==> src/rtl/booth_pkg.sv <==
// Shared widths and Booth recode table for the radix-4 multiplier datapath and its controller.
package booth_pkg;

  localparam int unsigned N  = 8;
  localparam int unsigned AW = N + 2;
  localparam int unsigned CW = (N / 2 > 2) ? $clog2(N / 2) : 1;
  localparam int unsigned PW = 2 * N;

  // Strobe triple issued by the controller for one Booth window {Q[1], Q[0], Qm1}.
  typedef struct packed {
    logic add;  // c2
    logic dbl;  // c3
    logic sub;  // c4
  } booth_op_t;

  localparam booth_op_t OpNone   = '{add: 1'b0, dbl: 1'b0, sub: 1'b0};
  localparam booth_op_t OpPlusM  = '{add: 1'b1, dbl: 1'b0, sub: 1'b0};
  localparam booth_op_t OpPlus2M = '{add: 1'b1, dbl: 1'b1, sub: 1'b0};
  localparam booth_op_t OpMinus2M = '{add: 1'b1, dbl: 1'b1, sub: 1'b1};
  localparam booth_op_t OpMinusM = '{add: 1'b1, dbl: 1'b0, sub: 1'b1};

  function automatic booth_op_t booth_recode(input logic [2:0] win);
    booth_op_t op;
    unique case (win)
      3'b001, 3'b010: op = OpPlusM;
      3'b011:         op = OpPlus2M;
      3'b100:         op = OpMinus2M;
      3'b101, 3'b110: op = OpMinusM;
      default:        op = OpNone;
    endcase
    return op;
  endfunction

endpackage

==> src/rtl/booth_radix4_datapath_if.sv <==
// Strobe/status bundle between the Booth controller (master) and datapath (slave).
interface booth_radix4_datapath_if;
  import booth_pkg::*;

  logic [N-1:0]  inbus;
  logic          c0, c1, c2, c3, c4, c5, c6;
  logic          q1, q0, q;
  logic          is_count_3;
  logic [PW-1:0] prod;

  modport master (
    output inbus, c0, c1, c2, c3, c4, c5, c6,
    input  q1, q0, q, is_count_3, prod
  );

  modport slave (
    input  inbus, c0, c1, c2, c3, c4, c5, c6,
    output q1, q0, q, is_count_3, prod
  );

endinterface

==> src/rtl/booth_addsub.sv <==
// Combinational (N+2)-bit accumulator update: A +/- M or A +/- 2M, modulo 2^(N+2).
module booth_addsub
  import booth_pkg::*;
(
  input  logic [AW-1:0] a,
  input  logic [N-1:0]  m,
  input  logic          c3,
  input  logic          c4,
  output logic [AW-1:0] sum
);

  logic [AW-1:0] operand;

  always_comb begin
    operand = c3 ? {m[N-1], m, 1'b0} : {{2{m[N-1]}}, m};
    sum     = c4 ? (a - operand) : (a + operand);
  end

endmodule

==> src/rtl/booth_radix4_datapath.sv <==
// Radix-4 Booth datapath: M/A/Q/Qm1 registers, 2-bit arithmetic shifter, iteration counter
// and product latch, driven by controller strobes c0..c6.
module booth_radix4_datapath
  import booth_pkg::*;
(
  input  logic                     clk,
  input  logic                     rst_b,
  booth_radix4_datapath_if.slave   bus
);

  localparam logic [CW-1:0] LastCnt = CW'(N / 2 - 1);
  localparam int unsigned   SW      = AW + N + 1;

  logic [N-1:0]  m_q, m_d;
  logic [AW-1:0] a_q, a_d;
  logic [N-1:0]  q_q, q_d;
  logic          qm1_q, qm1_d;
  logic [CW-1:0] cnt_q, cnt_d;
  logic [PW-1:0] prod_q, prod_d;

  logic [AW-1:0] a_sum;
  logic [SW+1:0] shift_in;

  booth_addsub u_addsub (
    .a   (a_q),
    .m   (m_q),
    .c3  (bus.c3),
    .c4  (bus.c4),
    .sum (a_sum)
  );

  // Two copies of the sign above A give the arithmetic shift by 2 over {A,Q,Qm1}.
  assign shift_in = {a_q[AW-1], a_q[AW-1], a_q, q_q, qm1_q};

  always_comb begin
    m_d    = bus.c0 ? bus.inbus : m_q;
    prod_d = bus.c6 ? {a_q[N-1:0], q_q} : prod_q;
    a_d    = a_q;
    q_d    = q_q;
    qm1_d  = qm1_q;
    cnt_d  = cnt_q;
    if (bus.c1) begin
      a_d   = '0;
      q_d   = bus.inbus;
      qm1_d = 1'b0;
      cnt_d = '0;
    end else if (bus.c2) begin
      // Add wins over shift; the shift and count step are dropped entirely.
      a_d = a_sum;
    end else if (bus.c5) begin
      a_d   = shift_in[SW+1:N+3];
      q_d   = shift_in[N+2:3];
      qm1_d = shift_in[2];
      cnt_d = (cnt_q == LastCnt) ? '0 : cnt_q + 1'b1;
    end
  end

  always_ff @(posedge clk or negedge rst_b) begin
    if (!rst_b) begin
      m_q    <= '0;
      a_q    <= '0;
      q_q    <= '0;
      qm1_q  <= 1'b0;
      cnt_q  <= '0;
      prod_q <= '0;
    end else begin
      m_q    <= m_d;
      a_q    <= a_d;
      q_q    <= q_d;
      qm1_q  <= qm1_d;
      cnt_q  <= cnt_d;
      prod_q <= prod_d;
    end
  end

  assign bus.q1         = q_q[1];
  assign bus.q0         = q_q[0];
  assign bus.q          = qm1_q;
  assign bus.is_count_3 = (cnt_q == LastCnt);
  assign bus.prod       = prod_q;

endmodule

==> src/flat_wrapper.sv <==
// flat-port wrapper written by rule: the top's interface ports become plain ports
module booth_radix4_datapath_flat import booth_pkg::*;
  (clk, rst_b, bus_inbus, bus_c0, bus_c1, bus_c2, bus_c3, bus_c4, bus_c5, bus_c6, bus_q1, bus_q0, bus_q, bus_is_count_3, bus_prod);
  booth_radix4_datapath_if bus_i ();
  input  logic clk;
  input  logic rst_b;
  input wire logic [$bits(bus_i.inbus)-1:0] bus_inbus;
  input wire logic [$bits(bus_i.c0)-1:0] bus_c0;
  input wire logic [$bits(bus_i.c1)-1:0] bus_c1;
  input wire logic [$bits(bus_i.c2)-1:0] bus_c2;
  input wire logic [$bits(bus_i.c3)-1:0] bus_c3;
  input wire logic [$bits(bus_i.c4)-1:0] bus_c4;
  input wire logic [$bits(bus_i.c5)-1:0] bus_c5;
  input wire logic [$bits(bus_i.c6)-1:0] bus_c6;
  output wire logic [$bits(bus_i.q1)-1:0] bus_q1;
  output wire logic [$bits(bus_i.q0)-1:0] bus_q0;
  output wire logic [$bits(bus_i.q)-1:0] bus_q;
  output wire logic [$bits(bus_i.is_count_3)-1:0] bus_is_count_3;
  output wire logic [$bits(bus_i.prod)-1:0] bus_prod;
  assign bus_i.inbus = bus_inbus;
  assign bus_i.c0 = bus_c0;
  assign bus_i.c1 = bus_c1;
  assign bus_i.c2 = bus_c2;
  assign bus_i.c3 = bus_c3;
  assign bus_i.c4 = bus_c4;
  assign bus_i.c5 = bus_c5;
  assign bus_i.c6 = bus_c6;
  assign bus_q1 = bus_i.q1;
  assign bus_q0 = bus_i.q0;
  assign bus_q = bus_i.q;
  assign bus_is_count_3 = bus_i.is_count_3;
  assign bus_prod = bus_i.prod;
  booth_radix4_datapath u_core (.clk(clk), .rst_b(rst_b), .bus(bus_i));
endmodule
==> config.mk <==
export PLATFORM = ihp-sg13g2
export DESIGN_NAME = booth_radix4_datapath_flat
export DESIGN_NICKNAME = d
export VERILOG_FILES = /design/src/rtl/booth_pkg.sv /design/src/rtl/booth_radix4_datapath_if.sv /design/src/rtl/booth_addsub.sv /design/src/rtl/booth_radix4_datapath.sv /design/src/flat_wrapper.sv
export SDC_FILE = /design/constraint.sdc
export NUM_CORES = 1
export LEC_CHECK = 0
export BUFFER_PORTS_ARGS = -buffer_cell sg13g2_buf_2
export CORE_MARGIN = 20
export CORE_UTILIZATION = 64
export CTS_CLUSTER_DIAMETER = 40
export DETAILED_ROUTE_END_ITERATION = 8
export PLACE_DENSITY = 0.88
export SLEW_MARGIN = 30
export SYNTH_ARGS = -nofsm -noshare
export SYNTH_HDL_FRONTEND = slang
export SYNTH_SLANG_ARGS = --single-unit
==> constraint.sdc <==
create_clock -name clk -period 5.2 [get_ports clk]
set_input_delay 0.26 -clock clk [delete_from_list [all_inputs] [get_ports clk]]
set_output_delay 0.26 -clock clk [all_outputs]
set_load 0.05 [all_outputs]
After elaboration in Yosys (flattened, before gate mapping)

Index checks and enable logic that the tools add are counted.

Bits in registers: 45
Latch bits: 0
Bits in writable memories: 0
Memory bits (read-only): 0
Input port bits: 17
Output and inout bits: 20
Logic and storage cells: 31
Memories kept: 0

Add/subtract/negate cells: 3
Multiply operators: 0
Divide/modulo/power cells: 0
Order comparisons: 0
Eq/ne operators: 2
Shift operators: 0
Multiplexer cells: 15
Bitwise logic cells: 0
Reduce and logical (&&, ||, !) cells: 4

Operator list:

| kind                  | number |
|---|---|
| $mux W8               | 4 |
| $mux W10              | 3 |
| $add A10 B10 Y10      | 1 |
| $sub A10 B10 Y10      | 1 |
| $mux W9               | 1 |
| $mux W2               | 4 |
| $reduce_bool A2 Y1    | 2 |
| $mux W1               | 3 |
| $reduce_bool A3 Y1    | 1 |
| $add A2 B1 Y2 const B | 1 |
| $eq A2 B2 Y1 const B  | 1 |
| $ne A2 B2 Y1 const B  | 1 |
| $reduce_and A2 Y1     | 1 |

Logic depth before layout (Yosys ltp)

Depth in word-level cells: 5
Depth in mapped cells: 13
Gate-level depth less buffers: 11

By module

A second synthesis with hierarchy kept.

Cell total of the unflattened synthesis: 294
Area total of the unflattened synthesis: 5096.5 sq um

By module, submodules not included:

| module                | instances | cells an instance | area an instance (sq um) | seq. area each (sq um) |
|---|---|---|---|---|
| booth_radix4_datapath | 1         | 142               | 3538.1                   | 2204.5 |
| booth_addsub          | 1         | 152               | 1558.4                   | 0.0 |

Worst setup path after synthesis

No wires, ideal clock.

Path kind: register to register
Start: register u_core.m_q[0]
End: register u_core.a_q[9]
Library setup time: 133 ps
Arrival: 1760 ps
Required time: 5067 ps
Path slack: 3307 ps
Cell stages (with the launch flop): 13
Buffers on the path: 1
Clock period less this slack: 1893 ps
Cell sequence: dfrbpq_1 > buf_16 > or4_1 > a21o_1 > a221oi_1 > and3_1 > a22oi_1 > nand4_1 > a21oi_1 > or3_2 > mux2_1 > mux2_1 > nand4_1

Longest elaborated chain between the ends: 5
Elaborated cells between the ends (all ways): 6
Those cells by class: 2 x add/sub; 4 x mux

RTL lines:

| item                                                        | RTL line                    | text |
|---|---|---|
| start, declared                                             | booth_radix4_datapath.sv:14 | `logic [N-1:0] m_q, m_d;` |
| start signal, assigned                                      | booth_radix4_datapath.sv:67 | `m_q <= m_d;` |
| $mux W8 *                                                   | booth_addsub.sv:15          | `operand = c3 ? {m[N-1], m, 1'b0} : {{2{m[N-1]}}, m};` |
| $add A10 B10 Y10 / $sub A10 B10 Y10 (equally long branches) | booth_addsub.sv:16          | `sum = c4 ? (a - operand) : (a + operand);` |
| $mux W10 *                                                  | booth_addsub.sv:16          |  |
| $mux W10 *                                                  | booth_radix4_datapath.sv:47 | `end else if (bus.c2) begin` |
| $mux W10 *                                                  | booth_radix4_datapath.sv:42 | `if (bus.c1) begin` |
| end signal, assigned                                        | booth_radix4_datapath.sv:61 | `a_q <= '0;` |
| end signal, assigned                                        | booth_radix4_datapath.sv:68 | `a_q <= a_d;` |
| end, declared                                               | booth_radix4_datapath.sv:15 | `logic [AW-1:0] a_q, a_d;` |

Every way passes the cells marked *; elsewhere a longest branch is shown, timed or not. The select of a mux whose other input is x is not followed.
A chain may end at the register's enable or synchronous reset.

Final worst setup path

Start: register u_core.m_q[1]
End: register u_core.a_q[9]

The elaborated chain is that of the path after synthesis.

==> results list <==
* Measured slew at the worst slew-check pin: 0.350 ns
- Routed wire per std cell: 24.5 um
* 1st-pass router iterations: 4
- Critical Path Sink: u_core.a_q[9]
- Worst reg2reg startpoint: u_core.m_q[1]
- The flow ran to the end, and the final reports show no timing, DRC or antenna violations.
- Classification of the worst setup path: reg2reg
- Layout net count: 421
- Portion of synthesized cell area occupied by the leading cell type: 40.9%
- Sink Count: 45
* Clock share of power: 15.1%
- Inserted Clock Buffers: 9
- Clock skew: 0.00506 ns
- Setup repair after global routing left no endpoint under its margin.
- Areal power density over the cells: 156 mW/mm^2
- Data arrival time of the critical path: 2.42 ns
* Pins over their fanout limit: 0
- Highest cell delay on the worst timing path: 0.31 ns
- Area of the die: 0.0174 mm^2
- Ant diodes: 0
- Pin count of the biggest net entering global routing: 9
* Number of endpoints with negative hold slack in the final report: 0
- For this design the static power due to leakage is 167 nW.
- Counting every net in the synthesized netlist gives 365.
- Clock Tree Root: sg13g2_buf_4
- For this floorplan the total number of well-tap instances is 0.
- Avg Synthesized Cell Area: 15.5 um^2
* Area growth syn-to-layout: 7.71%
- Global routing consumed, over all layers together, 8.08% of the routing resources.
- Across all layers, the routed design uses 2747 vias.
- Seq pwr share: 60.9%
- Final RePlAce weighted congestion: 0.491
- Cells with a size suffix above 1 make up 13.3% of the layout.
- Core footprint: 0.00793 mm^2
- Largest area contributor in the synthesized netlist: sg13g2_dfrbpq_1
* Critical Path Start Type: register
* End of the worst register-to-register path: u_core.a_q[9]
- Cells resized by post-CTS repair: 0
- In this run switching power makes up 25.6% of total power.
- Leading post-synthesis cells by cell area: sg13g2_dfrbpq_1 41%, sg13g2_mux2_1 8.1%, sg13g2_o21ai_1 5.7%
- The floorplan has 23 rows.
- Summed area of non-filler cells in the final layout: 0.00580 mm^2
- The number of different library cells used by synthesis comes to 34.
- CTS H-Tree Depth: 3
* Flops & latches, synth: 45
- Syn Std Cell Area: 0.00539 mm^2
- In this run the register-to-register setup slack is 2.88 ns.
- The number of antenna violations at the first check in global routing is 0.
* Residual DRC count: 0
- Top-count cell post-synth: sg13g2_dfrbpq_1
* Reported net switching power: 0.233 mW
* Crit path time final: 2.32 ns
- The placed instances occupy a cell area of 0.00566 mm^2.
- Once the floorplan was initialized, standard cells occupied 67.9% of the core.
* Max_cap viols: 0
- Headroom to the max-slew limit came out at 86.0%.
* Sequential fraction of the synthesis area: 40.9%
- Antenna-violating nets left: 0
* Worst skew pair latency: 0.23 ns
* Top-level port count: 37
- The total overflow left after global routing is 0.
- Required @ worst endpoint: 5.30 ns
- In this run, the number of DRC markers left after iteration 0 of detailed routing was 184.
- Clock tree from TritonCTS: done
- Depth of the worst register-to-register path: 13
* Most used standard cells in the synthesized netlist: 45 x sg13g2_dfrbpq_1, 40 x sg13g2_nand2_1, 34 x sg13g2_o21ai_1
* Clock-pin slew reported for the worst setup and hold paths after clock tree synthesis: 0.04 ns
- Dominant register cell in the synthesized netlist: sg13g2_dfrbpq_1
- The number of setup buffers added after CTS is 0.
- CP Cell Sequence: buf_1 -> buf_1 -> or4_1 -> nor3_1 -> o21ai_1 -> a221oi_1 -> a21oi_1 -> nand2_1 -> a21oi_1 -> or3_2 -> mux2_1 -> mux2_1 -> nand4_1
* Fin Setup TNS: 0 ns
- Critical Path Fanout Max: 5
* Warnings, synthesis: 1
* Chip height: 132 um
* Final number of max-transition violations: 0
* Number of input and output port buffers inserted: 36
- The final critical path takes up 44.7% of the cycle.
- Count of hold-fix buffers inserted at cts: 0
- Endpoints failing setup: 0
* Maximum clock frequency: 430 MHz
- Hold Path Class: in2reg
- The worst setup path is captured at a register.
- Tracing the worst setup path back leads to its startpoint at u_core.m_q[1].
* Maximum buffer depth of the clock tree: 2
- Number of global-route vias before repair: 2612
- The layout has 358 filler cells.
- Global-route wire length before repair: 16300 um
- Total Wirelength: 9910 um
* Die width: 132 um
- Cell internal power was estimated by the tool at 0.675 mW.
* Final HPWL DP: 7920 um
- Combinational fraction of design power: 24.0%
- Cell with the biggest individual delay on the critical path: sg13g2_a221oi_1
- IR Drop Worst-Case VDD: 0.00137 V
- After detailed routing, the number of vias per cell comes to 6.78.
- Synthesis handed over a netlist of 348 instances.
- Fin Hold WS: 0.198 ns
## routing by layer
metal   GRT usage, %  wire length (um)  vias up
Metal4         0.216               676        8
Metal5             0                54        -
Metal2          21.9              5250     1225
Metal1             -                 -     1388
Metal3          11.6              3930      126
## cell type report
cell class | instances | area [um^2] | share of cell area [%]
inverters | 14 | 78.0 | 1.34
flip-flops and latches | 45 | 2200 | 38.0
clock inverters | 3 | 16.3 | 0.281
repair buffers | 66 | 544 | 9.38
clock buffers | 9 | 131 | 2.25
multi-input cells | 268 | 2830 | 48.7
## critical path, delay by kind of cell (launching register included)
family / cells / cell delay [ns]
buffers and inverters: 2 / 0.24
flip-flops: 1 / 0.22
AO/OA/AOI/OAI: 4 / 0.61
AND/OR/NAND/NOR: 5 / 0.83
multiplexers: 2 / 0.29
## through the flow
step | total power [mW] | instances | setup WS, ns | util (%)
after floorplan | 0.719 | 348 | 3.31 | -
after global placement | 0.766 | 393 | 2.96 | 71.3
after detailed placement | 0.775 | 393 | 2.91 | 71.3
after CTS | 0.910 | 405 | 2.90 | 73.2
after global routing | 0.945 | 405 | 2.66 | 73.2
final | 0.908 | 405 | 2.88 | 73.2
## cell usage in the layout (no fill, tap or decap), types with 5 or more instances in the layout
| master | n |
|---|---|
| sg13g2_nor2b_1 | 20 |
| sg13g2_nand3b_1 | 5 |
| sg13g2_nand3_1 | 6 |
| sg13g2_and2_1 | 6 |
| sg13g2_o21ai_1 | 34 |
| sg13g2_a22oi_1 | 9 |
| sg13g2_inv_1 | 16 |
| sg13g2_nand4_1 | 7 |
| sg13g2_buf_2 | 36 |
| sg13g2_nand2b_1 | 11 |
| sg13g2_nand2_1 | 40 |
| sg13g2_buf_1 | 30 |
| sg13g2_nor2_1 | 21 |
| sg13g2_buf_4 | 9 |
| sg13g2_dfrbpq_1 | 45 |
| sg13g2_a221oi_1 | 12 |
| sg13g2_a21oi_1 | 28 |
| sg13g2_xor2_1 | 5 |
| sg13g2_nor3_1 | 7 |
| sg13g2_a21o_1 | 8 |
| sg13g2_mux2_1 | 24 |
## logic make-up after synthesis
kind of cell | Yosys count | synth area share (%)
flip-flops | 45 | 40.9
AND/OR/NAND/NOR | 143 | 24.4
multiplexers | 24 | 8.08
AO/OA/AOI/OAI | 92 | 17.6
XOR/XNOR | 9 | 2.43
buffers and inverters | 35 | 6.57
## sequential cells by signal, summed over array words and instances, names as in the netlist
register,count
u_core.a_q,10
u_core.bus.q,1
u_core.q_q,8
u_core.m_q,8
u_core.cnt_q,2
u_core.bus.prod,16
## worst min path at each step
| stage | depth (start not counted) | endpoint | slack [ns] | start |
|---|---|---|---|---|
| after floorplan | 2 | u_core.cnt_q[0] | 0.31 | u_core.cnt_q[0] |
| after CTS | 3 | u_core.m_q[4] | 0.19 | bus_inbus[4] |
| final | 3 | u_core.m_q[4] | 0.20 | bus_inbus[4] |
| after detailed placement | 2 | u_core.bus.q | 0.30 | u_core.bus.q |
| after global routing | 3 | u_core.m_q[4] | 0.18 | bus_inbus[4] |
| after global placement | 2 | u_core.bus.q | 0.30 | u_core.bus.q |
## power groups by stage
stage	registers (mW)	clock network, mW	logic [mW]
after detailed placement	0.559	0	0.216
after global placement	0.557	0	0.209
after global routing	0.557	0.149	0.238
final	0.553	0.137	0.218
after CTS	0.553	0.139	0.218
after floorplan	0.583	0	0.135
Power figures use the tool's default switching activity.
